The PDK used here is ASAP7 with modified .lib files: the timing, capacitance and power values were changed, while the .lef, .gds and wire RC files are unchanged. All results below are for the modified .lib, and differ from what the original PDK gives.

===== src/rtl/operand_stack_if.sv =====
// Command and status bundle between the tinycpu control unit and the operand stack.
// The master issues push/pop/load commands; the slave returns the top entries and flags.
interface operand_stack_if #(
    parameter int WIDTH = 16,
    parameter int PW    = 4
);
    logic             push;
    logic             pop;
    logic             load;
    logic [WIDTH-1:0] d;
    logic             err_clr;
    logic [WIDTH-1:0] qtop;
    logic [WIDTH-1:0] qnext;
    logic [PW:0]      depth;
    logic             empty;
    logic             full;
    logic             err;

    modport master (
        output push, pop, load, d, err_clr,
        input  qtop, qnext, depth, empty, full, err
    );

    modport slave (
        input  push, pop, load, d, err_clr,
        output qtop, qnext, depth, empty, full, err
    );
endinterface


===== src/rtl/operand_stack.sv =====
// Evaluation stack feeding the ALU: top entry drives operand a, next entry drives operand b.
// Rejected commands leave the state untouched and raise a sticky err flag.
module operand_stack #(
    parameter int WIDTH = 16,
    parameter int DEPTH = 16,
    parameter int PW    = 4
) (
    input logic            clk,
    input logic            reset,
    operand_stack_if.slave bus
);
    logic [WIDTH-1:0] mem [DEPTH];
    logic [PW:0]      sp;
    logic [PW:0]      sp_next;
    logic [PW-1:0]    top_idx;
    logic [PW-1:0]    next_idx;
    logic [PW-1:0]    wr_idx;
    logic             wr_en;
    logic             err_set;
    logic             err_q;
    logic             has_one;
    logic             has_two;
    logic             is_full;

    // Modular index math: at sp == DEPTH the low bits are 0, so top wraps to DEPTH-1.
    assign top_idx  = sp[PW-1:0] - PW'(1);
    assign next_idx = sp[PW-1:0] - PW'(2);
    assign has_one  = (sp != '0);
    assign has_two  = (sp >= (PW+1)'(2));
    assign is_full  = (sp == (PW+1)'(DEPTH));

    always_comb begin
        wr_en   = 1'b0;
        wr_idx  = top_idx;
        sp_next = sp;
        err_set = 1'b0;
        unique case ({bus.push, bus.pop, bus.load})
            3'b000: begin
            end
            3'b100: begin
                if (is_full) begin
                    err_set = 1'b1;
                end else begin
                    wr_en   = 1'b1;
                    wr_idx  = sp[PW-1:0];
                    sp_next = sp + (PW+1)'(1);
                end
            end
            3'b010: begin
                if (!has_one) err_set = 1'b1;
                else          sp_next = sp - (PW+1)'(1);
            end
            3'b001: begin
                if (!has_one) err_set = 1'b1;
                else          wr_en   = 1'b1;
            end
            3'b011: begin
                // Binary op: result overwrites operand b and operand a is dropped.
                if (!has_two) begin
                    err_set = 1'b1;
                end else begin
                    wr_en   = 1'b1;
                    wr_idx  = next_idx;
                    sp_next = sp - (PW+1)'(1);
                end
            end
            default: err_set = 1'b1;
        endcase
    end

    always_ff @(posedge clk or posedge reset) begin
        if (reset) begin
            sp    <= '0;
            err_q <= 1'b0;
            for (int i = 0; i < DEPTH; i++) begin
                mem[i] <= '0;
            end
        end else begin
            sp <= sp_next;
            if (wr_en) begin
                mem[wr_idx] <= bus.d;
            end
            if (err_set) begin
                err_q <= 1'b1;
            end else if (bus.err_clr) begin
                err_q <= 1'b0;
            end
        end
    end

    assign bus.qtop  = has_one ? mem[top_idx] : '0;
    assign bus.qnext = has_two ? mem[next_idx] : '0;
    assign bus.depth = sp;
    assign bus.empty = !has_one;
    assign bus.full  = is_full;
    assign bus.err   = err_q;
endmodule


===== src/flat_wrapper.sv =====
// flat-port wrapper written by rule: the top's interface ports become plain ports
module operand_stack_flat 
#(
    parameter int WIDTH = 16,
    parameter int DEPTH = 16,
    parameter int PW    = 4
)
  (clk, reset, bus_push, bus_pop, bus_load, bus_d, bus_err_clr, bus_qtop, bus_qnext, bus_depth, bus_empty, bus_full, bus_err);
  operand_stack_if #(.WIDTH(WIDTH), .PW(PW)) bus_i ();
  input logic clk;
  input logic reset;
  input wire logic [$bits(bus_i.push)-1:0] bus_push;
  input wire logic [$bits(bus_i.pop)-1:0] bus_pop;
  input wire logic [$bits(bus_i.load)-1:0] bus_load;
  input wire logic [$bits(bus_i.d)-1:0] bus_d;
  input wire logic [$bits(bus_i.err_clr)-1:0] bus_err_clr;
  output wire logic [$bits(bus_i.qtop)-1:0] bus_qtop;
  output wire logic [$bits(bus_i.qnext)-1:0] bus_qnext;
  output wire logic [$bits(bus_i.depth)-1:0] bus_depth;
  output wire logic [$bits(bus_i.empty)-1:0] bus_empty;
  output wire logic [$bits(bus_i.full)-1:0] bus_full;
  output wire logic [$bits(bus_i.err)-1:0] bus_err;
  assign bus_i.push = bus_push;
  assign bus_i.pop = bus_pop;
  assign bus_i.load = bus_load;
  assign bus_i.d = bus_d;
  assign bus_i.err_clr = bus_err_clr;
  assign bus_qtop = bus_i.qtop;
  assign bus_qnext = bus_i.qnext;
  assign bus_depth = bus_i.depth;
  assign bus_empty = bus_i.empty;
  assign bus_full = bus_i.full;
  assign bus_err = bus_i.err;
  operand_stack #(.WIDTH(WIDTH), .DEPTH(DEPTH), .PW(PW)) u_core (.clk(clk), .reset(reset), .bus(bus_i));
endmodule

===== config.mk =====
export PLATFORM = asap7
export DESIGN_NAME = operand_stack_flat
export DESIGN_NICKNAME = d
export VERILOG_FILES = /design/src/rtl/operand_stack_if.sv /design/src/rtl/operand_stack.sv /design/src/flat_wrapper.sv
export SDC_FILE = /design/constraint.sdc
export NUM_CORES = 1
export LEC_CHECK = 0
export BUFFER_PORTS_ARGS = -buffer_cell BUFx4_ASAP7_75t_R
export CAP_MARGIN = 40
export CORE_MARGIN = 0.5
export CORE_UTILIZATION = 50
export CORNER = TC
export CTS_BUF_LIST = BUFx8_ASAP7_75t_R BUFx16f_ASAP7_75t_R
export CTS_CLUSTER_SIZE = 40
export DETAILED_ROUTE_END_ITERATION = 8
export PLACE_DENSITY = 0.69
export SLEW_MARGIN = 15
export SYNTH_ARGS = -nofsm -noshare
export SYNTH_HDL_FRONTEND = slang
export SYNTH_SLANG_ARGS = --single-unit
export TC_NLDM_LIB_FILES = /design/modified/asap7sc7p5t_AO_RVT_TT_nldm_211120.lib /design/modified/asap7sc7p5t_INVBUF_RVT_TT_nldm_220122.lib /design/modified/asap7sc7p5t_OA_RVT_TT_nldm_211120.lib /design/modified/asap7sc7p5t_SIMPLE_RVT_TT_nldm_211120.lib /design/modified/asap7sc7p5t_SEQ_RVT_TT_nldm_220123.lib

===== constraint.sdc =====
# times in ps, capacitances in fF
create_clock -name clk -period 1425 [get_ports clk]
set_input_delay 427.5 -clock clk [delete_from_list [all_inputs] [get_ports clk]]
set_output_delay 427.5 -clock clk [all_outputs]
set_load 5 [all_outputs]

===== asap7_excerpts/config.mk =====
# From asap7/config.mk (excerpt)
# The design's config.mk overrides what is set with ?=.
export DONT_USE_CELLS          = *x1p*_ASAP7* *xp*_ASAP7*
export DONT_USE_CELLS          += SDF* ICG*
export IO_PLACER_H             ?= M4
export IO_PLACER_V             ?= M5
export MIN_ROUTING_LAYER       ?= M2
export MIN_CLK_ROUTING_LAYER   ?= M4
export MAX_ROUTING_LAYER       ?= M7

===== asap7_excerpts/tech.lef =====
# From asap7/lef/asap7_tech_1x_201209.lef (excerpt)
LAYER M2
  TYPE ROUTING ;
  DIRECTION HORIZONTAL ;
  WIDTH 0.018 ;
  PITCH 0.045 0.036 ;
END M2
LAYER M3
  TYPE ROUTING ;
  DIRECTION VERTICAL ;
  PITCH 0.036 ;
  WIDTH 0.018 ;
END M3
LAYER M4
  TYPE ROUTING ;
  DIRECTION HORIZONTAL ;
  PITCH 0.048 ;
  WIDTH 0.024 ;
END M4
LAYER M5
  TYPE ROUTING ;
  DIRECTION VERTICAL ;
  PITCH 0.048 ;
  WIDTH 0.024 ;
END M5
LAYER M6
  TYPE ROUTING ;
  DIRECTION HORIZONTAL ;
  PITCH 0.064 ;
  WIDTH 0.032 ;
END M6
LAYER M7
  TYPE ROUTING ;
  DIRECTION VERTICAL ;
  PITCH 0.064 ;
  WIDTH 0.032 ;
  TYPE ROUTING ;
  DIRECTION VERTICAL ;
END M7
# From asap7/lef/asap7sc7p5t_28_R_1x_220121a.lef (excerpt)
SITE asap7sc7p5t
  CLASS CORE ;
  SIZE 0.054 BY 0.270 ;
END asap7sc7p5t

===== asap7_excerpts/setRC.tcl =====
# From asap7/setRC.tcl (excerpt)
# kohm/um and fF/um, for estimates until the routed wires are extracted.
set_layer_rc -layer M2 -resistance 4.62311E-02 -capacitance 1.84542E-01
set_layer_rc -layer M3 -resistance 3.63251E-02 -capacitance 1.53955E-01
set_layer_rc -layer M4 -resistance 2.03083E-02 -capacitance 1.89434E-01
set_layer_rc -layer M5 -resistance 1.93005E-02 -capacitance 1.71593E-01
set_layer_rc -layer M6 -resistance 1.18619E-02 -capacitance 1.76146E-01
set_layer_rc -layer M7 -resistance 1.25311E-02 -capacitance 1.47030E-01
set_wire_rc -signal -resistance 3.23151E-02 -capacitance 1.73323E-01
set_wire_rc -clock -resistance 5.13971E-02 -capacitance 1.44549E-01

===== asap7_excerpts/modified/cells.lib =====
/* Modified .lib (not the original ASAP7 values) */
/* An excerpt, not the whole library; the values are the modified ones that the flow read. It holds,
   for a selection of cell families, the type with the most instances after synthesis of run 1. Some
   cells of the worst setup path after synthesis of run 1 are included. Delay tables are given for
   some arcs of that path, cut to the rows and columns near its slews and loads. Where several
   tables fit an arc's edges, the slowest sets its delay; tables that set no delay on this path are
   left out. Further tables are examples, with their first few index points only. All files have the
   units and conditions of the first. Other cells, attributes and tables are omitted. */
/* /design/modified/asap7sc7p5t_AO_RVT_TT_nldm_211120.lib (modified) */
library (asap7sc7p5t_AO_RVT_TT_nldm_211120) {
  delay_model : table_lookup;
  capacitive_load_unit (1,ff);
  leakage_power_unit : "1pW";
  time_unit : "1ps";
  voltage_unit : "1V";
  nom_voltage : 0.7;
  lu_table_template (delay_template_7x7_x1) {
    variable_1 : input_net_transition;
    variable_2 : total_output_net_capacitance;
  }
  cell (AO21x1_ASAP7_75t_R) {
    area : 0.08748;
    leakage_power () {
      value : 117.693;
    }
    pin (Y) {
      direction : output;
      function : "(A1 * A2) + (B)";
      timing () {
        related_pin : "B";
        timing_sense : positive_unate;
        timing_type : combinational;
        when : "(!A1 * A2)";
        cell_fall (delay_template_7x7_x1) {
          index_1 ("10, 20");
          index_2 ("0.72, 1.44");
          values ( \
            "20.0731, 22.85", \
            "22.4018, 25.1602" \
          );
        }
      }
    }
    pin (A1) {
      direction : input;
      capacitance : 0.644989;
    }
    pin (A2) {
      direction : input;
      capacitance : 0.661223;
    }
    pin (B) {
      direction : input;
      capacitance : 0.662055;
    }
  }
}
/* /design/modified/asap7sc7p5t_INVBUF_RVT_TT_nldm_220122.lib (modified) */
library (asap7sc7p5t_INVBUF_RVT_TT_nldm_211120) {
  lu_table_template (delay_template_7x7_x1) {
    variable_1 : input_net_transition;
    variable_2 : total_output_net_capacitance;
  }
  cell (BUFx2_ASAP7_75t_R) {
    area : 0.0729;
    leakage_power () {
      value : 185.539;
    }
    pin (Y) {
      direction : output;
      function : "A";
    }
    pin (A) {
      direction : input;
      capacitance : 0.480851;
    }
  }
  cell (BUFx3_ASAP7_75t_R) {
    area : 0.08748;
    pin (Y) {
      direction : output;
      function : "A";
      timing () {
        related_pin : "A";
        timing_sense : positive_unate;
        timing_type : combinational;
        cell_fall (delay_template_7x7_x1) {
          index_1 ("20, 40, 80, 160");
          index_2 ("1.44, 2.88, 5.76, 11.52");
          values ( \
            "30.391, 33.4462, 38.6025, 47.577", \
            "38.9555, 42.1695, 47.4967, 56.7391", \
            "50.7868, 54.2445, 59.8825, 69.441", \
            "66.962, 70.8961, 77.0017, 86.9294" \
          );
        }
      }
    }
    pin (A) {
      direction : input;
      capacitance : 0.566631;
    }
  }
  cell (INVx1_ASAP7_75t_R) {
    area : 0.04374;
    leakage_power () {
      value : 59.8558;
    }
    pin (Y) {
      direction : output;
      function : "!A";
      timing () {
        related_pin : "A";
        timing_sense : negative_unate;
        timing_type : combinational;
        cell_rise (delay_template_7x7_x1) {
          index_1 ("5, 10");
          index_2 ("0.72, 1.44, 2.88");
          values ( \
            "6.97622, 9.93966, 15.7313", \
            "8.78635, 11.7321, 17.486" \
          );
        }
      }
    }
    pin (A) {
      direction : input;
      capacitance : 0.489743;
    }
  }
}
/* /design/modified/asap7sc7p5t_OA_RVT_TT_nldm_211120.lib (modified) */
library (asap7sc7p5t_OA_RVT_TT_nldm_211120) {
  lu_table_template (delay_template_7x7_x1) {
    variable_1 : input_net_transition;
    variable_2 : total_output_net_capacitance;
  }
  power_lut_template (power_template_7x7_x1) {
    variable_1 : input_transition_time;
    variable_2 : total_output_net_capacitance;
  }
  cell (OA211x2_ASAP7_75t_R) {
    area : 0.11664;
    pin (Y) {
      direction : output;
      function : "(A1 * B * C) + (A2 * B * C)";
      timing () {
        related_pin : "A2";
        timing_sense : positive_unate;
        timing_type : combinational;
        cell_fall (delay_template_7x7_x1) {
          index_1 ("5, 10, 20, 40, 80");
          index_2 ("1.44, 2.88");
          values ( \
            "47.0211, 52.937", \
            "49.0016, 54.8999", \
            "53.3323, 59.2241", \
            "63.2565, 69.0752", \
            "79.4082, 85.5251" \
          );
        }
      }
    }
    pin (A1) {
      direction : input;
      capacitance : 0.546663;
    }
    pin (A2) {
      direction : input;
      capacitance : 0.578937;
    }
    pin (B) {
      direction : input;
      capacitance : 0.441069;
    }
    pin (C) {
      direction : input;
      capacitance : 0.452988;
    }
  }
  cell (OA21x2_ASAP7_75t_R) {
    area : 0.10206;
    leakage_power () {
      value : 232.947;
    }
    pin (Y) {
      direction : output;
      function : "(A1 * B) + (A2 * B)";
      timing () {
        related_pin : "A2";
        timing_sense : positive_unate;
        timing_type : combinational;
        cell_fall (delay_template_7x7_x1) {
          index_1 ("5, 10, 20");
          index_2 ("2.88, 5.76, 11.52");
          values ( \
            "40.5323, 49.0852, 64.108", \
            "42.5802, 51.1118, 66.1783", \
            "47.2726, 55.826, 70.8678" \
          );
        }
      }
      internal_power () {
        related_pin : "B";
        when : "(!A1 * A2)";
        rise_power (power_template_7x7_x1) {
          index_1 ("5, 10");
          index_2 ("1.44, 2.88");
          values ( \
            "0.151036, 0.158335", \
            "0.147816, 0.154895" \
          );
        }
      }
    }
    pin (A1) {
      direction : input;
      capacitance : 0.621246;
    }
    pin (A2) {
      direction : input;
      capacitance : 0.655078;
    }
    pin (B) {
      direction : input;
      capacitance : 0.641372;
    }
  }
}
/* /design/modified/asap7sc7p5t_SIMPLE_RVT_TT_nldm_211120.lib (modified) */
library (asap7sc7p5t_SIMPLE_RVT_TT_nldm_211120) {
  lu_table_template (delay_template_7x7_x1) {
    variable_1 : input_net_transition;
    variable_2 : total_output_net_capacitance;
  }
  power_lut_template (power_template_7x7_x1) {
    variable_1 : input_transition_time;
    variable_2 : total_output_net_capacitance;
  }
  cell (AND2x2_ASAP7_75t_R) {
    area : 0.08748;
    leakage_power () {
      value : 157.275;
    }
    pin (Y) {
      direction : output;
      function : "(A * B)";
      timing () {
        related_pin : "A";
        timing_sense : positive_unate;
        timing_type : combinational;
        cell_rise (delay_template_7x7_x1) {
          index_1 ("5, 10, 20");
          index_2 ("1.44, 2.88, 5.76");
          values ( \
            "20.7989, 24.6342, 31.2977", \
            "22.0954, 25.9191, 32.6082", \
            "24.5663, 28.3835, 35.0556" \
          );
        }
      }
    }
    pin (A) {
      direction : input;
      capacitance : 0.43016;
    }
    pin (B) {
      direction : input;
      capacitance : 0.468427;
    }
  }
  cell (FAx1_ASAP7_75t_R) {
    area : 0.20412;
    leakage_power () {
      value : 333.137;
    }
    pin (CON) {
      direction : output;
      function : "(!A * !B) + (!A * !CI) + (!B * !CI)";
      timing () {
        related_pin : "A";
        timing_sense : negative_unate;
        timing_type : combinational;
        cell_rise (delay_template_7x7_x1) {
          index_1 ("5, 10");
          index_2 ("0.72, 1.44, 2.88");
          values ( \
            "29.7268, 38.4471, 55.7922", \
            "32.203, 41.0064, 58.3303" \
          );
        }
      }
    }
    pin (SN) {
      direction : output;
      function : "(A * B * !CI) + (A * !B * CI) + (!A * B * CI) + (!A * !B * !CI)";
    }
    pin (A) {
      direction : input;
      capacitance : 1.95485;
    }
    pin (B) {
      direction : input;
      capacitance : 2.13648;
    }
    pin (CI) {
      direction : input;
      capacitance : 1.59907;
    }
  }
  cell (NAND2x1_ASAP7_75t_R) {
    area : 0.08748;
    leakage_power () {
      value : 99.4467;
    }
    pin (Y) {
      direction : output;
      function : "(!A) + (!B)";
      timing () {
        related_pin : "A";
        timing_sense : negative_unate;
        timing_type : combinational;
        cell_rise (delay_template_7x7_x1) {
          index_1 ("5, 10");
          index_2 ("0.72, 1.44");
          values ( \
            "9.23562, 11.8738", \
            "10.7623, 13.4871" \
          );
        }
      }
      internal_power () {
        related_pin : "B";
        rise_power (power_template_7x7_x1) {
          index_1 ("5, 10, 20");
          index_2 ("0.72, 1.44");
          values ( \
            "0.114398, 0.118949", \
            "0.109898, 0.113463", \
            "0.105445, 0.108158" \
          );
        }
      }
    }
    pin (A) {
      direction : input;
      capacitance : 1.15851;
    }
    pin (B) {
      direction : input;
      capacitance : 1.15869;
    }
  }
  cell (NOR2x1_ASAP7_75t_R) {
    area : 0.08748;
    leakage_power () {
      value : 92.731;
    }
    pin (Y) {
      direction : output;
      function : "(!A * !B)";
      timing () {
        related_pin : "A";
        timing_sense : negative_unate;
        timing_type : combinational;
        cell_rise (delay_template_7x7_x1) {
          index_1 ("5, 10");
          index_2 ("0.72, 1.44, 2.88");
          values ( \
            "9.02126, 11.7484, 17.1208", \
            "10.4828, 13.2314, 18.6318" \
          );
        }
      }
    }
    pin (A) {
      direction : input;
      capacitance : 1.1816;
    }
    pin (B) {
      direction : input;
      capacitance : 1.20027;
    }
  }
  cell (OR3x1_ASAP7_75t_R) {
    area : 0.08748;
    leakage_power () {
      value : 83.9685;
    }
    pin (Y) {
      direction : output;
      function : "(A) + (B) + (C)";
      timing () {
        related_pin : "A";
        timing_sense : positive_unate;
        timing_type : combinational;
        cell_rise (delay_template_7x7_x1) {
          index_1 ("5, 10, 20");
          index_2 ("0.72, 1.44, 2.88");
          values ( \
            "14.3691, 17.6742, 23.9552", \
            "16.1788, 19.4777, 25.7686", \
            "19.2838, 22.5907, 28.8885" \
          );
        }
      }
    }
    pin (A) {
      direction : input;
      capacitance : 0.485037;
    }
    pin (B) {
      direction : input;
      capacitance : 0.453511;
    }
    pin (C) {
      direction : input;
      capacitance : 0.453745;
    }
  }
  cell (TIEHIx1_ASAP7_75t_R) {
    area : 0.04374;
    leakage_power () {
      value : 1.16619;
    }
    pin (H) {
      direction : output;
      function : "1";
    }
  }
  cell (XNOR2x2_ASAP7_75t_R) {
    area : 0.16038;
    leakage_power () {
      value : 352.44;
    }
    pin (Y) {
      direction : output;
      function : "(A * B) + (!A * !B)";
      timing () {
        related_pin : "A";
        timing_sense : positive_unate;
        timing_type : combinational;
        when : "B";
        cell_rise (delay_template_7x7_x1) {
          index_1 ("5, 10");
          index_2 ("1.44, 2.88, 5.76");
          values ( \
            "33.0693, 38.6502, 48.2344", \
            "34.8129, 40.393, 49.9792" \
          );
        }
      }
    }
    pin (A) {
      direction : input;
      capacitance : 1.14773;
    }
    pin (B) {
      direction : input;
      capacitance : 1.10961;
    }
  }
}
/* /design/modified/asap7sc7p5t_SEQ_RVT_TT_nldm_220123.lib (modified) */
library (asap7sc7p5t_SEQ_RVT_TT_nldm_220123) {
  lu_table_template (delay_template_7x7) {
    variable_1 : input_net_transition;
    variable_2 : total_output_net_capacitance;
  }
  power_lut_template (passive_power_template_7x1) {
    variable_1 : input_transition_time;
  }
  cell (DFFASRHQNx1_ASAP7_75t_R) {
    area : 0.37908;
    leakage_power () {
      value : 464.574;
    }
    pin (QN) {
      direction : output;
      function : "IQN";
      timing () {
        related_pin : "CLK";
        timing_sense : non_unate;
        timing_type : rising_edge;
        cell_fall (delay_template_7x7) {
          index_1 ("5, 10");
          index_2 ("1.44, 2.88, 5.76");
          values ( \
            "66.2716, 76.6264, 91.9356", \
            "68.238, 78.5978, 93.9069" \
          );
        }
      }
    }
    pin (CLK) {
      direction : input;
      capacitance : 0.499931;
      internal_power () {
        when : "(!D * !RESETN * !SETN * !QN)";
        rise_power (passive_power_template_7x1) {
          index_1 ("5, 10");
          values ( \
            "0.173559, 0.17167" \
          );
        }
      }
    }
    pin (D) {
      direction : input;
      capacitance : 0.606613;
    }
    pin (RESETN) {
      direction : input;
      capacitance : 0.798973;
    }
    pin (SETN) {
      direction : input;
      capacitance : 1.16581;
    }
    ff (IQN,IQNN) {
      clear : "!SETN";
      clocked_on : "CLK";
      next_state : "!D";
      preset : "!RESETN";
    }
  }
}

(results with the modified .lib)
# Yosys cells after proc, flatten, opt, wreduce, memory -nomap -nowiden
# Cells that the tools add are included.
dict set report totals {
  ff_bits 262
  in_bits 22
  output_inout_bits 40
  wordCells 74
}
dict set report classes {
  add_sub_neg 4
  n_lt_le_gt_ge 5
  eq_ne 8
  mux 28
  n_bitwise 3
  reduce_logical 8
}
# operator n
set ops {}
lappend ops {{$bwmux W256} 1}
lappend ops {{$bmux W16 S4} 2}
lappend ops {{$mux W16} 7}
lappend ops {{$demux W16 S4} 1}
lappend ops {{$ge A5 B5 Y1 const B} 3}
lappend ops {{$mux W5} 3}
lappend ops {{$not A4 Y5} 3}
lappend ops {{$pmux W5 S3} 1}
lappend ops {{$mux W1} 8}
lappend ops {{$mux W4} 2}
lappend ops {{$pmux W4 S2} 1}
lappend ops {{$eq A3 B2 Y1 const B} 2}
lappend ops {{$add A5 B1 Y5 const B} 1}
lappend ops {{$eq A5 B5 Y1 const B} 1}
lappend ops {{$ge A5 B2 Y1 const B} 1}
lappend ops {{$lt A5 B1 Y1 const B} 1}
lappend ops {{$reduce_bool A5 Y1} 1}
lappend ops {{$sub A5 B1 Y5 const B} 1}
lappend ops {{$ne A2 B1 Y1 const B} 2}
lappend ops {{$pmux W1 S4} 1}
lappend ops {{$reduce_and A4 Y1} 1}
lappend ops {{$sub A4 B1 Y4 const B} 1}
lappend ops {{$sub A4 B2 Y4 const B} 1}
lappend ops {{$eq A3 B1 Y1 const B} 1}
lappend ops {{9 further kinds} 9}

# Logic depth before layout (Yosys ltp)
# Gate-level depths: netlist of run 1.
dict set report depth {
  ltp_word 9
  depth_mapped 12
  ltp_nobuf 7
}

# Least setup slack after synthesis of run 1
# OpenSTA, ideal clock, no wires.
dict set report synth_path {
  kind {flip-flop to output port}
  start {register u_core.sp[1] (netlist: u_core.bus.depth[1])}
  end {output port bus_qnext[1]}
  t_arrival_ps 493.1
  required_time_ps 997.5
  path_slack_ps 504.4
  stages_incl_launch_ff 10
  n_path_buf 5
  cell_sequence {DFFASRHQNx1 > BUFx3 > BUFx3 > BUFx3 > BUFx2 > BUFx2 > OA211x2 > AO21x1 > OA211x2 > OA21x2}
}
dict set report synth_between {
  elab_chain_len 6
  word_cells_on_any_way 7
  classes_between {1 x add/sub; 1 x order compare; 4 x mux; 1 x bitwise}
}
# element line
set synth_lines {}
lappend synth_lines {{start: declaration} operand_stack.sv:13} ;# logic [PW:0] sp;
lappend synth_lines {{start signal: assignment} operand_stack.sv:79} ;# sp <= sp_next;
lappend synth_lines {{$sub A4 B2 Y4} operand_stack.sv:27} ;# assign next_idx = sp[PW-1:0] - PW'(2);
lappend synth_lines {{$not A4 Y5 (implied by the code)} operand_stack.sv:92} ;# assign bus.qnext = has_two ? mem[next_idx] : '0;
lappend synth_lines {{$bmux W16 S4} operand_stack.sv:92}
lappend synth_lines {{$mux W16 (implied by the code) (2 in series)} operand_stack.sv:92}
lappend synth_lines {{$mux W16 (*)} operand_stack.sv:92}
lappend synth_lines {{end: declaration} flat_wrapper.sv:18} ;# output wire logic [$bits(bus_i.qnext)-1:0] bus_qnext;
# Every way passes the cells marked *; elsewhere a longest branch is shown, timed or not. The select of a mux whose other input is x is not followed.

# Worst setup path in the final report of run 1
dict set report layout_path {
  start {register u_core.sp[0] (netlist: u_core.bus.depth[0])}
  end {output port bus_qtop[2]}
}
dict set report layout_between {
  elab_chain_len 6
  word_cells_on_any_way 7
  classes_between {1 x add/sub; 4 x mux; 1 x bitwise; 1 x reduce/logical}
}
# element line
set layout_lines {}
lappend layout_lines {{$sub A4 B1 Y4} operand_stack.sv:26} ;# assign top_idx = sp[PW-1:0] - PW'(1);
lappend layout_lines {{$not A4 Y5 (implied by the code)} operand_stack.sv:91} ;# assign bus.qtop = has_one ? mem[top_idx] : '0;
lappend layout_lines {{$bmux W16 S4} operand_stack.sv:91}
lappend layout_lines {{$mux W16 (implied by the code) (2 in series)} operand_stack.sv:91}
lappend layout_lines {{$mux W16 (*)} operand_stack.sv:91}
lappend layout_lines {{end: declaration} flat_wrapper.sv:17} ;# output wire logic [$bits(bus_i.qtop)-1:0] bus_qtop;
# Marks and branches as above.

# Use of the excerpt's cells after synthesis of run 1
# cell_type n area_um2
set synth_cell_usage {}
lappend synth_cell_usage {OA21x2 337 34.394}
lappend synth_cell_usage {DFFASRHQNx1 262 99.319}
lappend synth_cell_usage {OA211x2 207 24.144}
lappend synth_cell_usage {INVx1 202 8.835}
lappend synth_cell_usage {NAND2x1 187 16.359}
lappend synth_cell_usage {AO21x1 171 14.959}
lappend synth_cell_usage {OR3x1 152 13.297}
lappend synth_cell_usage {BUFx2 140 10.206}
lappend synth_cell_usage {BUFx3 38 3.324}
lappend synth_cell_usage {AND2x2 26 2.274}
lappend synth_cell_usage {NOR2x1 16 1.400}
lappend synth_cell_usage {XNOR2x2 11 1.764}
lappend synth_cell_usage {FAx1 1 0.204}
lappend synth_cell_usage {TIEHIx1 1 0.044}
lappend synth_cell_usage {{types not in the excerpt (29)} 191 23.780}
lappend synth_cell_usage {{all cells} 1942 254.304}

# Cell delays on the worst setup path before layout of run 1
# OpenSTA, ideal clock, no wires.
dict set report synth_path_start {
  kind {flip-flop to output port}
  launch_clk_at_ps 0.0
}
# cell_type arc edge_in_out in_slew_ps output_load_fF arc_delay_ps
set synth_arcs {}
lappend synth_arcs {DFFASRHQNx1 {CLK to QN} {rise to fall} 0.0 2.70 73.4}
lappend synth_arcs {BUFx3 {A to Y} {fall to fall} 42.1 5.67 48.0}
lappend synth_arcs {BUFx3 {A to Y} {fall to fall} 25.0 6.18 41.5}
lappend synth_arcs {BUFx3 {A to Y} {fall to fall} 25.7 5.07 39.9}
lappend synth_arcs {BUFx2 {A to Y} {fall to fall} 22.5 5.33 44.3}
lappend synth_arcs {BUFx2 {A to Y} {fall to fall} 31.0 10.43 60.1}
lappend synth_arcs {OA211x2 {A2 to Y} {fall to fall} 54.0 0.66 65.7}
lappend synth_arcs {AO21x1 {B to Y} {fall to fall} 19.3 0.58 21.7}
lappend synth_arcs {OA211x2 {A2 to Y} {fall to fall} 8.9 0.66 45.4}
lappend synth_arcs {OA21x2 {A2 to Y} {fall to fall} 19.2 5.00 53.2}
dict set report synth_capture {
  t_arrival_ps 493.1
  required_time_ps 997.5
  path_slack_ps 504.4
}

(results with the modified .lib)
==> impl_metrics.toml, run 1 <==
[setup_path]
worstSetupEndpoint = "bus_qtop[2]"
worst_reg2reg_setup_slack_ps = 465
worstPathArrival_ps = 806
crit_start = "u_core.bus.depth[0]"
worst-r2r-cell-count = 9
rr_endpoint = "u_core.mem[34]"
maximum_fanout_count_along_the_critical_path = 101
worst_setup_path_end_kind = "primary output"
critical_path.startpoint_type = "flip-flop"
worst_ep_required_time_ps = 998
rr_startpoint = "u_core.bus.depth[1]"
worst-setup-path-type = "flip-flop to primary output"

[timing]
finalSetupViolations = 0
slew_headroom_pct = 21.0
maxClockFrequency_ghz = 0.810
fin_worst_hold_slack_ps = 73.7
rsz_0062_raised_after_global_routing = "no"
skew_ps = 12.1
finalHoldViolations = 0
period_share_pct = 86.6
worst-slew-pin-transition_ps = 253
report.final.slew_viol_count = 0
sum_of_negative_setup_slack_ps = 0
period_minus_slack_ps = 1234

[detailed_routing]
initialDrtViolationCount = 627
route.detailed.drc = 0
drt_pre_antenna_iters = 4
wl_per_cell_um = 3.16
viasPerCell = 8.86
route.antenna.remaining_nets = 0
postRouteWirelength_um = 7250
vias = 20300

[die]
initial_utilization_pct = 50.5
core_area_um2 = 503
floorplan.die.height_um = 23.6
top_level_ports = 62
std_cell_rows = 83
fp.dieArea_um2 = 555
die_width_um = 23.6

[global_routing]
gr-usage-all-layers_pct = 15.3
number_of_global_route_vias_before_repair = 17000
first_pass_grt_wire_length_um = 10500
globalRoute.totalOverflow = 0
pin_count_of_the_biggest_net_entering_global_routing = 102

[place]
placed_cell_area_um2 = 264
place.detailed.hpwl_um = 4240
globalplace.congestion = 0.588
number_of_port_buffers = 61

[finish]
final_layout_size_suffix_gt1_share_pct = 34.5
flow.area_growth_from_synthesis_pct = 6.61
num_antenna_cells = 0
design.final.nets = 2146
final.fill_count = 2643
multiInputGateArea_um2 = 130
fin_area_um2 = 271
storage_cell_area_um2 = 99.3

[pwr]
power.leakage_nw = 240
total_power_mw = 1.74
powerDensity_nw_per_um2 = 6420
max-vdd-ir-drop_mv = 2.88

[logic_synthesis]
area_share_of_the_largest_cell_type_after_synthesis_pct = 39.1
synth-main-ff-cell = "DFFASRHQNx1_ASAP7_75t_R"
synth-async-reset-ratio_pct = 100
yosys.area.top_type = "DFFASRHQNx1_ASAP7_75t_R"
synth.yosys.warnings = 1
ys_types = 43
postSynthRegisterBits = 262
synth_most_common_cell = "OA21x2_ASAP7_75t_R"
synthTopCellsByArea = "DFFASRHQNx1_ASAP7_75t_R, OA21x2_ASAP7_75t_R, OA211x2_ASAP7_75t_R, NAND2x1_ASAP7_75t_R, AO21x1_ASAP7_75t_R"
syn-cell-area_um2 = 254
syn-instance-count = 1942
synth_area_per_cell_um2 = 0.131
ys_seq_area_share_pct = 39.1
synth_common_cells = "OA21x2_ASAP7_75t_R, DFFASRHQNx1_ASAP7_75t_R, OA211x2_ASAP7_75t_R"

[flow_run]
drv_cap = 0

[cts]
cts_hold_repair.buffers = 0
tritoncts = "built"
post-cts-setup-buffers = 0
cts_buffers = 18
clock_tree.root_cell = "BUFx8_ASAP7_75t_R"
cts.clk_slew.worst_paths_ps = 24
post_cts.resized_instances = 0
worstSkewPairLatency_ps = 126
numClockSinks = 262
cts.path.max_buffers = 3
cts_max_level = 1

[min_path]
min_path_type = "flip-flop to flip-flop"

[status]
outcome = "finished clean"
[cells in the final DEF, fill, tap and decap left out, drive strengths merged, types with 2 or more instances in the layout]
master	Yosys	final
AO22	5	5
AO32	4	4
AOI21	2	2
NAND2	189	189
AO211	3	3
OA22	2	2
AO21	171	171
OA211	207	207
AO221	7	7
OR3	152	152
BUF	195	116
OA21	337	337
AOI211	3	3
NOR2	16	16
OR4	3	3
OR2	16	16
OR5	3	3
AND3	18	18
AND2	26	26
XNOR2	11	11
INV	202	210
AND4	7	7
TIEHI	1	262
OAI21	76	76
AOI22	4	4
OAI22	8	8
NAND3	4	4
DFFASRHQN	262	262
[where the power goes]
part	leakage, nW	switching, mW	internal, mW	total (mW)
Combinational	149	0.723	0.531	1.25
Clock	14.2	0.0836	0.0715	0.155
Sequential	76.7	0.0831	0.247	0.331
Total	240	0.889	0.850	1.74
[area by class of cell]
cell class                      count  area share [%]
Tie cell                          262            4.23
Timing Repair Buffer               95            3.61
Sequential cell                   262            36.6
Multi-Input combinational cell   1282            47.9
Inverter                          202            3.29
Tap cell                          166            1.79
Clock buffer                       21            2.32
Clock inverter                      8           0.204
[cell families (layout without fill, tap and decap cells)]
group	count (synthesis)	count (layout)	share of synthesized area, %
adders and majority gates	1	1	0.0803
AOI/OAI and AO/OA	834	834	35.0
xor gates and xnor gates	12	12	0.757
other	1	262	0.0172
DFF	262	262	39.1
buffers and inverters	397	326	9.83
and+or+nand+nor	435	435	15.2
[per-layer routing]
layer	global-route usage (%)	wire length, µm
M7	0	0
M6	0	4
M5	1.92	130
M4	4.28	1240
M3	31.1	3510
M2	38.0	2370
[registers in the layout, indices dropped and copies added (netlist names)]
| register | flops |
|---|---|
| u_core.mem | 256 |
| u_core.bus.err | 1 |
| u_core.bus.depth | 5 |
[worst min path at each step]
stage,end,cells past startpoint,startpoint
after CTS,u_core.bus.err,2,u_core.bus.err
after global routing,u_core.bus.err,2,u_core.bus.err
final,u_core.bus.err,2,u_core.bus.err
after detailed placement,u_core.bus.err,2,u_core.bus.err
after floorplan,u_core.mem[105],2,u_core.mem[105]
after global placement,u_core.bus.err,2,u_core.bus.err
[per-stage QoR]
step                worst slack (ps)  std cells  utilization, %
detailed placement               327       2269            52.5
CTS                              191       2298            53.9
global route                     169       2298            53.9
global placement                 335       2268            52.4
floorplan                        213       2203               -
finish                           191       2298            53.9
[critical path, cell delays in order (launching register included)]
cell and delay, ps:
DFFASRHQNx1_ASAP7_75t_R 80, BUFx3_ASAP7_75t_R 97, BUFx6f_ASAP7_75t_R 116, AND3x1_ASAP7_75t_R 66, XNOR2x2_ASAP7_75t_R 109, OA211x2_ASAP7_75t_R 112, OA21x2_ASAP7_75t_R 40, BUFx4_ASAP7_75t_R 45
Power figures use the tool's default switching activity.
==> run 2, diff against run 1 <==
Settings changed: CORE_UTILIZATION 50 to 59, PLACE_DENSITY 0.69 to 0.78.
(results with the modified .lib)
==> run 2 against run 1 <==
Net effect: critical path depth increased by 1; cell area is 0.44% higher; sequential share of layout area shrank 0.16 points; fmax about the same; sequential power about the same; combinational power about the same; die area fell by 15%; cell count rose by 0.87%; sequential cell count unchanged; global-route usage rose by 2.1 points; via count grew 0.76%; highest routed layer unchanged.
==> impl_metrics.toml, run 2 (synthesis results as in run 1) <==
[finish]
multiInputGateArea_um2 = 130
num_antenna_cells = 0
final_layout_size_suffix_gt1_share_pct = 35.4
regMostFlops = "u_core.mem"
mostFrequentLayoutCell = "OA21x2_ASAP7_75t_R"
final-instance-count-excl-fill = 2318
fin_area_um2 = 272
design.final.nets = 2164
final.fill_count = 2214
largest_register_ff_count = 256
storage_cell_area_um2 = 99.3
flow.area_growth_from_synthesis_pct = 7.07
final_util_pct = 64.2
final_cell_mix = "OA21x2_ASAP7_75t_R, DFFASRHQNx1_ASAP7_75t_R, TIEHIx1_ASAP7_75t_R"

[cts]
numClockSinks = 262
cts_hold_repair.buffers = 0
cts.path.max_buffers = 3
cts.clk_slew.worst_paths_ps = 21
cts_max_level = 2
cts_buffers = 39
worstSkewPairLatency_ps = 120
post-cts-setup-buffers = 0
clock_tree.root_cell = "BUFx8_ASAP7_75t_R"
tritoncts = "built"
post_cts.resized_instances = 0

[place]
globalplace.congestion = 0.590
placed_cell_area_um2 = 263
place.detailed.hpwl_um = 4000
place.detailed.instances = 2252
number_of_port_buffers = 61

[setup_path]
maximum_fanout_count_along_the_critical_path = 99
rr_startpoint = "u_core.bus.depth[3]"
worst_reg2reg_setup_slack_ps = 589
worst_setup_path_end_kind = "primary output"
worst-setup-path-type = "flip-flop to primary output"
worst-r2r-cell-count = 7
worstPathArrival_ps = 807
worst_ep_required_time_ps = 998
critical_path.startpoint_type = "flip-flop"
rr_endpoint = "u_core.mem[87]"

[timing]
worst-slew-pin-transition_ps = 306
fin_worst_hold_slack_ps = 73.8
period_share_pct = 86.6
maxClockFrequency_ghz = 0.810
finalSetupViolations = 0
period_minus_slack_ps = 1235
skew_ps = 7.24
finalHoldViolations = 0
report.final.slew_viol_count = 0
sum_of_negative_setup_slack_ps = 0
rsz_0062_raised_after_global_routing = "no"
slew_headroom_pct = 4.52

[global_routing]
first_pass_grt_wire_length_um = 10200
pin_count_of_the_biggest_net_entering_global_routing = 102
number_of_global_route_vias_before_repair = 17300
globalRoute.totalOverflow = 0
gr-usage-all-layers_pct = 17.5

[die]
initial_utilization_pct = 59.9
core_area_um2 = 424
die_width_um = 21.8
std_cell_rows = 76
fp.dieArea_um2 = 474
floorplan.die.height_um = 21.8
top_level_ports = 62

[detailed_routing]
viasPerCell = 8.85
vias = 20500
drt_pre_antenna_iters = 6
postRouteWirelength_um = 7010
m3RoutedLength_um = 3340
route.layer.m2.wl_um = 2090
route.detailed.drc = 0
wl_per_cell_um = 3.02
initialDrtViolationCount = 581
route.antenna.remaining_nets = 0
routed-wl-m4_um = 1370

[pwr]
power.leakage_nw = 240
max-vdd-ir-drop_mv = 2.98
powerDensity_nw_per_um2 = 6410

[min_path]
whs_path_depth = 2
worstHoldEndpoint = "u_core.bus.err"
hp-start = "u_core.bus.err"
min_path_type = "flip-flop to flip-flop"

[status]
outcome = "finished clean"

[flow_run]
drv_cap = 0
==> run 2: cell count changes in the layout (fill, tap and decap cells not counted) <==
cell,change
CKINVDCx5p33_ASAP7_75t_R,+1
INVx3_ASAP7_75t_R,+2
INVx2_ASAP7_75t_R,+13
BUFx16f_ASAP7_75t_R,-19
BUFx8_ASAP7_75t_R,+38
BUFx3_ASAP7_75t_R,-3
BUFx6f_ASAP7_75t_R,+1
INVx5_ASAP7_75t_R,-2
INVx1_ASAP7_75t_R,+3
==> run 2: layout make-up <==
class / instances / share of cell area (%)
clock buffer: 41 / 2.63
tie: 262 / 4.21
sequential: 262 / 36.5
timing repair buffer: 92 / 3.43
tap: 152 / 1.63
multi-input combinational: 1282 / 47.7
inverter: 202 / 3.27
clock inverter: 25 / 0.626
==> run 2: through the flow <==
| stage | power (mW) | setup slack, ps |
|---|---|---|
| 3_5_place_dp | 1.56 | 343 |
| 3_3_place_gp | 1.55 | 352 |
| 6_report | 1.75 | 190 |
| 4_1_cts | 1.72 | 212 |
| 2_1_floorplan | 1.36 | 213 |
| 5_1_grt | 1.79 | 181 |
==> run 2: worst max path at each step <==
stage | startpoint | to | slack, ps | cells past startpoint
after floorplan | reset | u_core.bus.depth[0] | 213 | 1
after global placement | u_core.bus.depth[2] | bus_qtop[3] | 352 | 7
after detailed placement | u_core.bus.depth[2] | bus_qtop[3] | 343 | 7
after CTS | u_core.bus.depth[2] | bus_qtop[3] | 212 | 7
after global routing | u_core.bus.depth[2] | bus_qtop[3] | 181 | 7
final | u_core.bus.depth[1] | bus_qtop[12] | 190 | 8
==> run 2: power breakdown <==
part	leakage, nW	internal [mW]	switching (mW)
Combinational	149	0.532	0.719
Clock	14.9	0.0761	0.0881
Sequential	76.8	0.248	0.0842
Total	240	0.856	0.891
==> run 2: worst max-delay path, cell delays in order (launching register included) <==
cell and delay [ps]:
DFFASRHQNx1_ASAP7_75t_R 83, BUFx6f_ASAP7_75t_R 87, BUFx6f_ASAP7_75t_R 111, OA211x2_ASAP7_75t_R 118
AO21x1_ASAP7_75t_R 24, OR2x2_ASAP7_75t_R 25, OA211x2_ASAP7_75t_R 54, OA21x2_ASAP7_75t_R 42
BUFx4_ASAP7_75t_R 46
==> run 2: layer usage <==
metal	part of all wire, %	up-vias	track usage (%)
M1	-	6888	-
M7	0	-	0
M2	30	11200	41.8
M3	48	2157	34.5
M5	2.9	4	3.91
M4	20	207	6.10
M6	0.014	0	0
==> run 3, diff against run 2 <==
Settings changed: CORE_UTILIZATION 59 to 30, PLACE_DENSITY 0.78 to default.
(results with the modified .lib)
==> run 3 against run 2 <==
Net effect: via count increased by 0.41%; power is 0.60% higher; register-to-register slack worse by 110 ps; critical path depth shrank 1; highest routed layer is now M5; hold slack improved by 0.69 ps; die area rose by 92%; non-clock buffer count decreased by 1.
==> impl_metrics.toml, run 3 (synthesis results as in run 1) <==
[place]
number_of_port_buffers = 61
place.detailed.instances = 2366
detailedPlace.worstSlack_ps = 335
place.detailed.hpwl_um = 4680
globalplace.congestion = 0.571
placed_cell_area_um2 = 267

[finish]
design.final.nets = 2143
multiInputGateArea_um2 = 130
final-instance-count-excl-fill = 2396
storage_cell_area_um2 = 99.3
final_cell_mix = "OA21x2_ASAP7_75t_R, DFFASRHQNx1_ASAP7_75t_R, TIEHIx1_ASAP7_75t_R"
flow.area_growth_from_synthesis_pct = 8.07
regMostFlops = "u_core.mem"
fin_area_um2 = 275
final.fill_count = 3848
largest_register_ff_count = 256
final_layout_size_suffix_gt1_share_pct = 34.4
mostFrequentLayoutCell = "OA21x2_ASAP7_75t_R"
final_util_pct = 32.7
num_antenna_cells = 0

[setup_path]
rr_startpoint = "u_core.bus.depth[1]"
rr_endpoint = "u_core.mem[107]"
worstPathArrival_ps = 870
worst-r2r-cell-count = 9
worst_ep_required_time_ps = 998
worst_setup_path_end_kind = "primary output"
worst-setup-path-type = "flip-flop to primary output"
maximum_fanout_count_along_the_critical_path = 82
critical_path.startpoint_type = "flip-flop"
worst_reg2reg_setup_slack_ps = 477

[min_path]
hp-start = "u_core.bus.err"
worstHoldEndpoint = "u_core.bus.err"
min_path_type = "flip-flop to flip-flop"
whs_path_depth = 2

[pwr]
power.leakage_nw = 242
max-vdd-ir-drop_mv = 2.36
total_power_mw = 1.76
powerDensity_nw_per_um2 = 6390

[global_routing]
pin_count_of_the_biggest_net_entering_global_routing = 84
number_of_global_route_vias_before_repair = 17200
first_pass_grt_wire_length_um = 11100
globalRoute.totalOverflow = 0
gr-usage-all-layers_pct = 10.1

[die]
initial_utilization_pct = 30.3
die_width_um = 30.1
fp.dieArea_um2 = 907
floorplan.die.height_um = 30.1
top_level_ports = 62
core_area_um2 = 839
std_cell_rows = 107

[cts]
post-cts-setup-buffers = 0
cts.path.max_buffers = 3
worstSkewPairLatency_ps = 125
numClockSinks = 262
cts_max_level = 1
cts_buffers = 19
cts_hold_repair.buffers = 0
post_cts.resized_instances = 0
cts.clk_slew.worst_paths_ps = 22
tritoncts = "built"
clock_tree.root_cell = "BUFx8_ASAP7_75t_R"

[detailed_routing]
vias = 20600
postRouteWirelength_um = 7830
route.antenna.remaining_nets = 0
drt_pre_antenna_iters = 4
wl_per_cell_um = 3.27
viasPerCell = 8.59
initialDrtViolationCount = 579
route.detailed.drc = 0

[timing]
maxClockFrequency_ghz = 0.771
rsz_0062_raised_after_global_routing = "no"
setup_ws_final_ps = 128
slew_headroom_pct = 14.6
worst-slew-pin-transition_ps = 273
skew_ps = 11.6
fin_worst_hold_slack_ps = 74.5
report.final.slew_viol_count = 0
sum_of_negative_setup_slack_ps = 0
period_share_pct = 91.1
finalSetupViolations = 0
period_minus_slack_ps = 1297
finalHoldViolations = 0

[status]
outcome = "finished clean"

[flow_run]
drv_cap = 0
==> run 3: worst max-delay path by stage <==
stage / start / endpoint / depth (start not counted)
finish: u_core.bus.depth[1] / bus_qnext[10] / 7
detailed placement: u_core.bus.depth[1] / bus_qnext[2] / 7
global route: u_core.bus.depth[1] / bus_qnext[2] / 7
floorplan: reset / u_core.bus.depth[0] / 1
global placement: u_core.bus.depth[1] / bus_qnext[11] / 7
CTS: u_core.bus.depth[1] / bus_qnext[10] / 7
==> run 3: critical path, cell delays in order, from the launching register on <==
cell and delay [ps]:
DFFASRHQNx1_ASAP7_75t_R 72, BUFx6f_ASAP7_75t_R 80, BUFx6f_ASAP7_75t_R 112, AND2x2_ASAP7_75t_R 62
NOR2x1_ASAP7_75t_R 72, OA211x2_ASAP7_75t_R 118, OA21x2_ASAP7_75t_R 47, BUFx4_ASAP7_75t_R 50
==> run 3: where the power goes <==
| group | switching (mW) | internal (mW) |
|---|---|---|
| registers | 0.0860 | 0.247 |
| logic | 0.733 | 0.534 |
| clock network | 0.0852 | 0.0718 |
==> run 3: layout make-up <==
cell class	count	area share (%)
Multi-Input combinational cell	1282	47.3
Sequential cell	262	36.1
Tie cell	262	4.17
Timing Repair Buffer	91	3.73
Inverter	202	3.24
Tap cell	268	2.84
Clock buffer	21	2.29
Clock inverter	8	0.302
==> run 3: routing by layer <==
metal | part of all wire (%) | wire [µm] | global-route usage (%)
M2 | 36 | 2810 | 24.5
M3 | 49 | 3810 | 20.8
M4 | 13 | 1050 | 2.66
M5 | 2.0 | 160 | 1.41
M6 | 0 | 0 | 0
M7 | 0 | 0 | 0
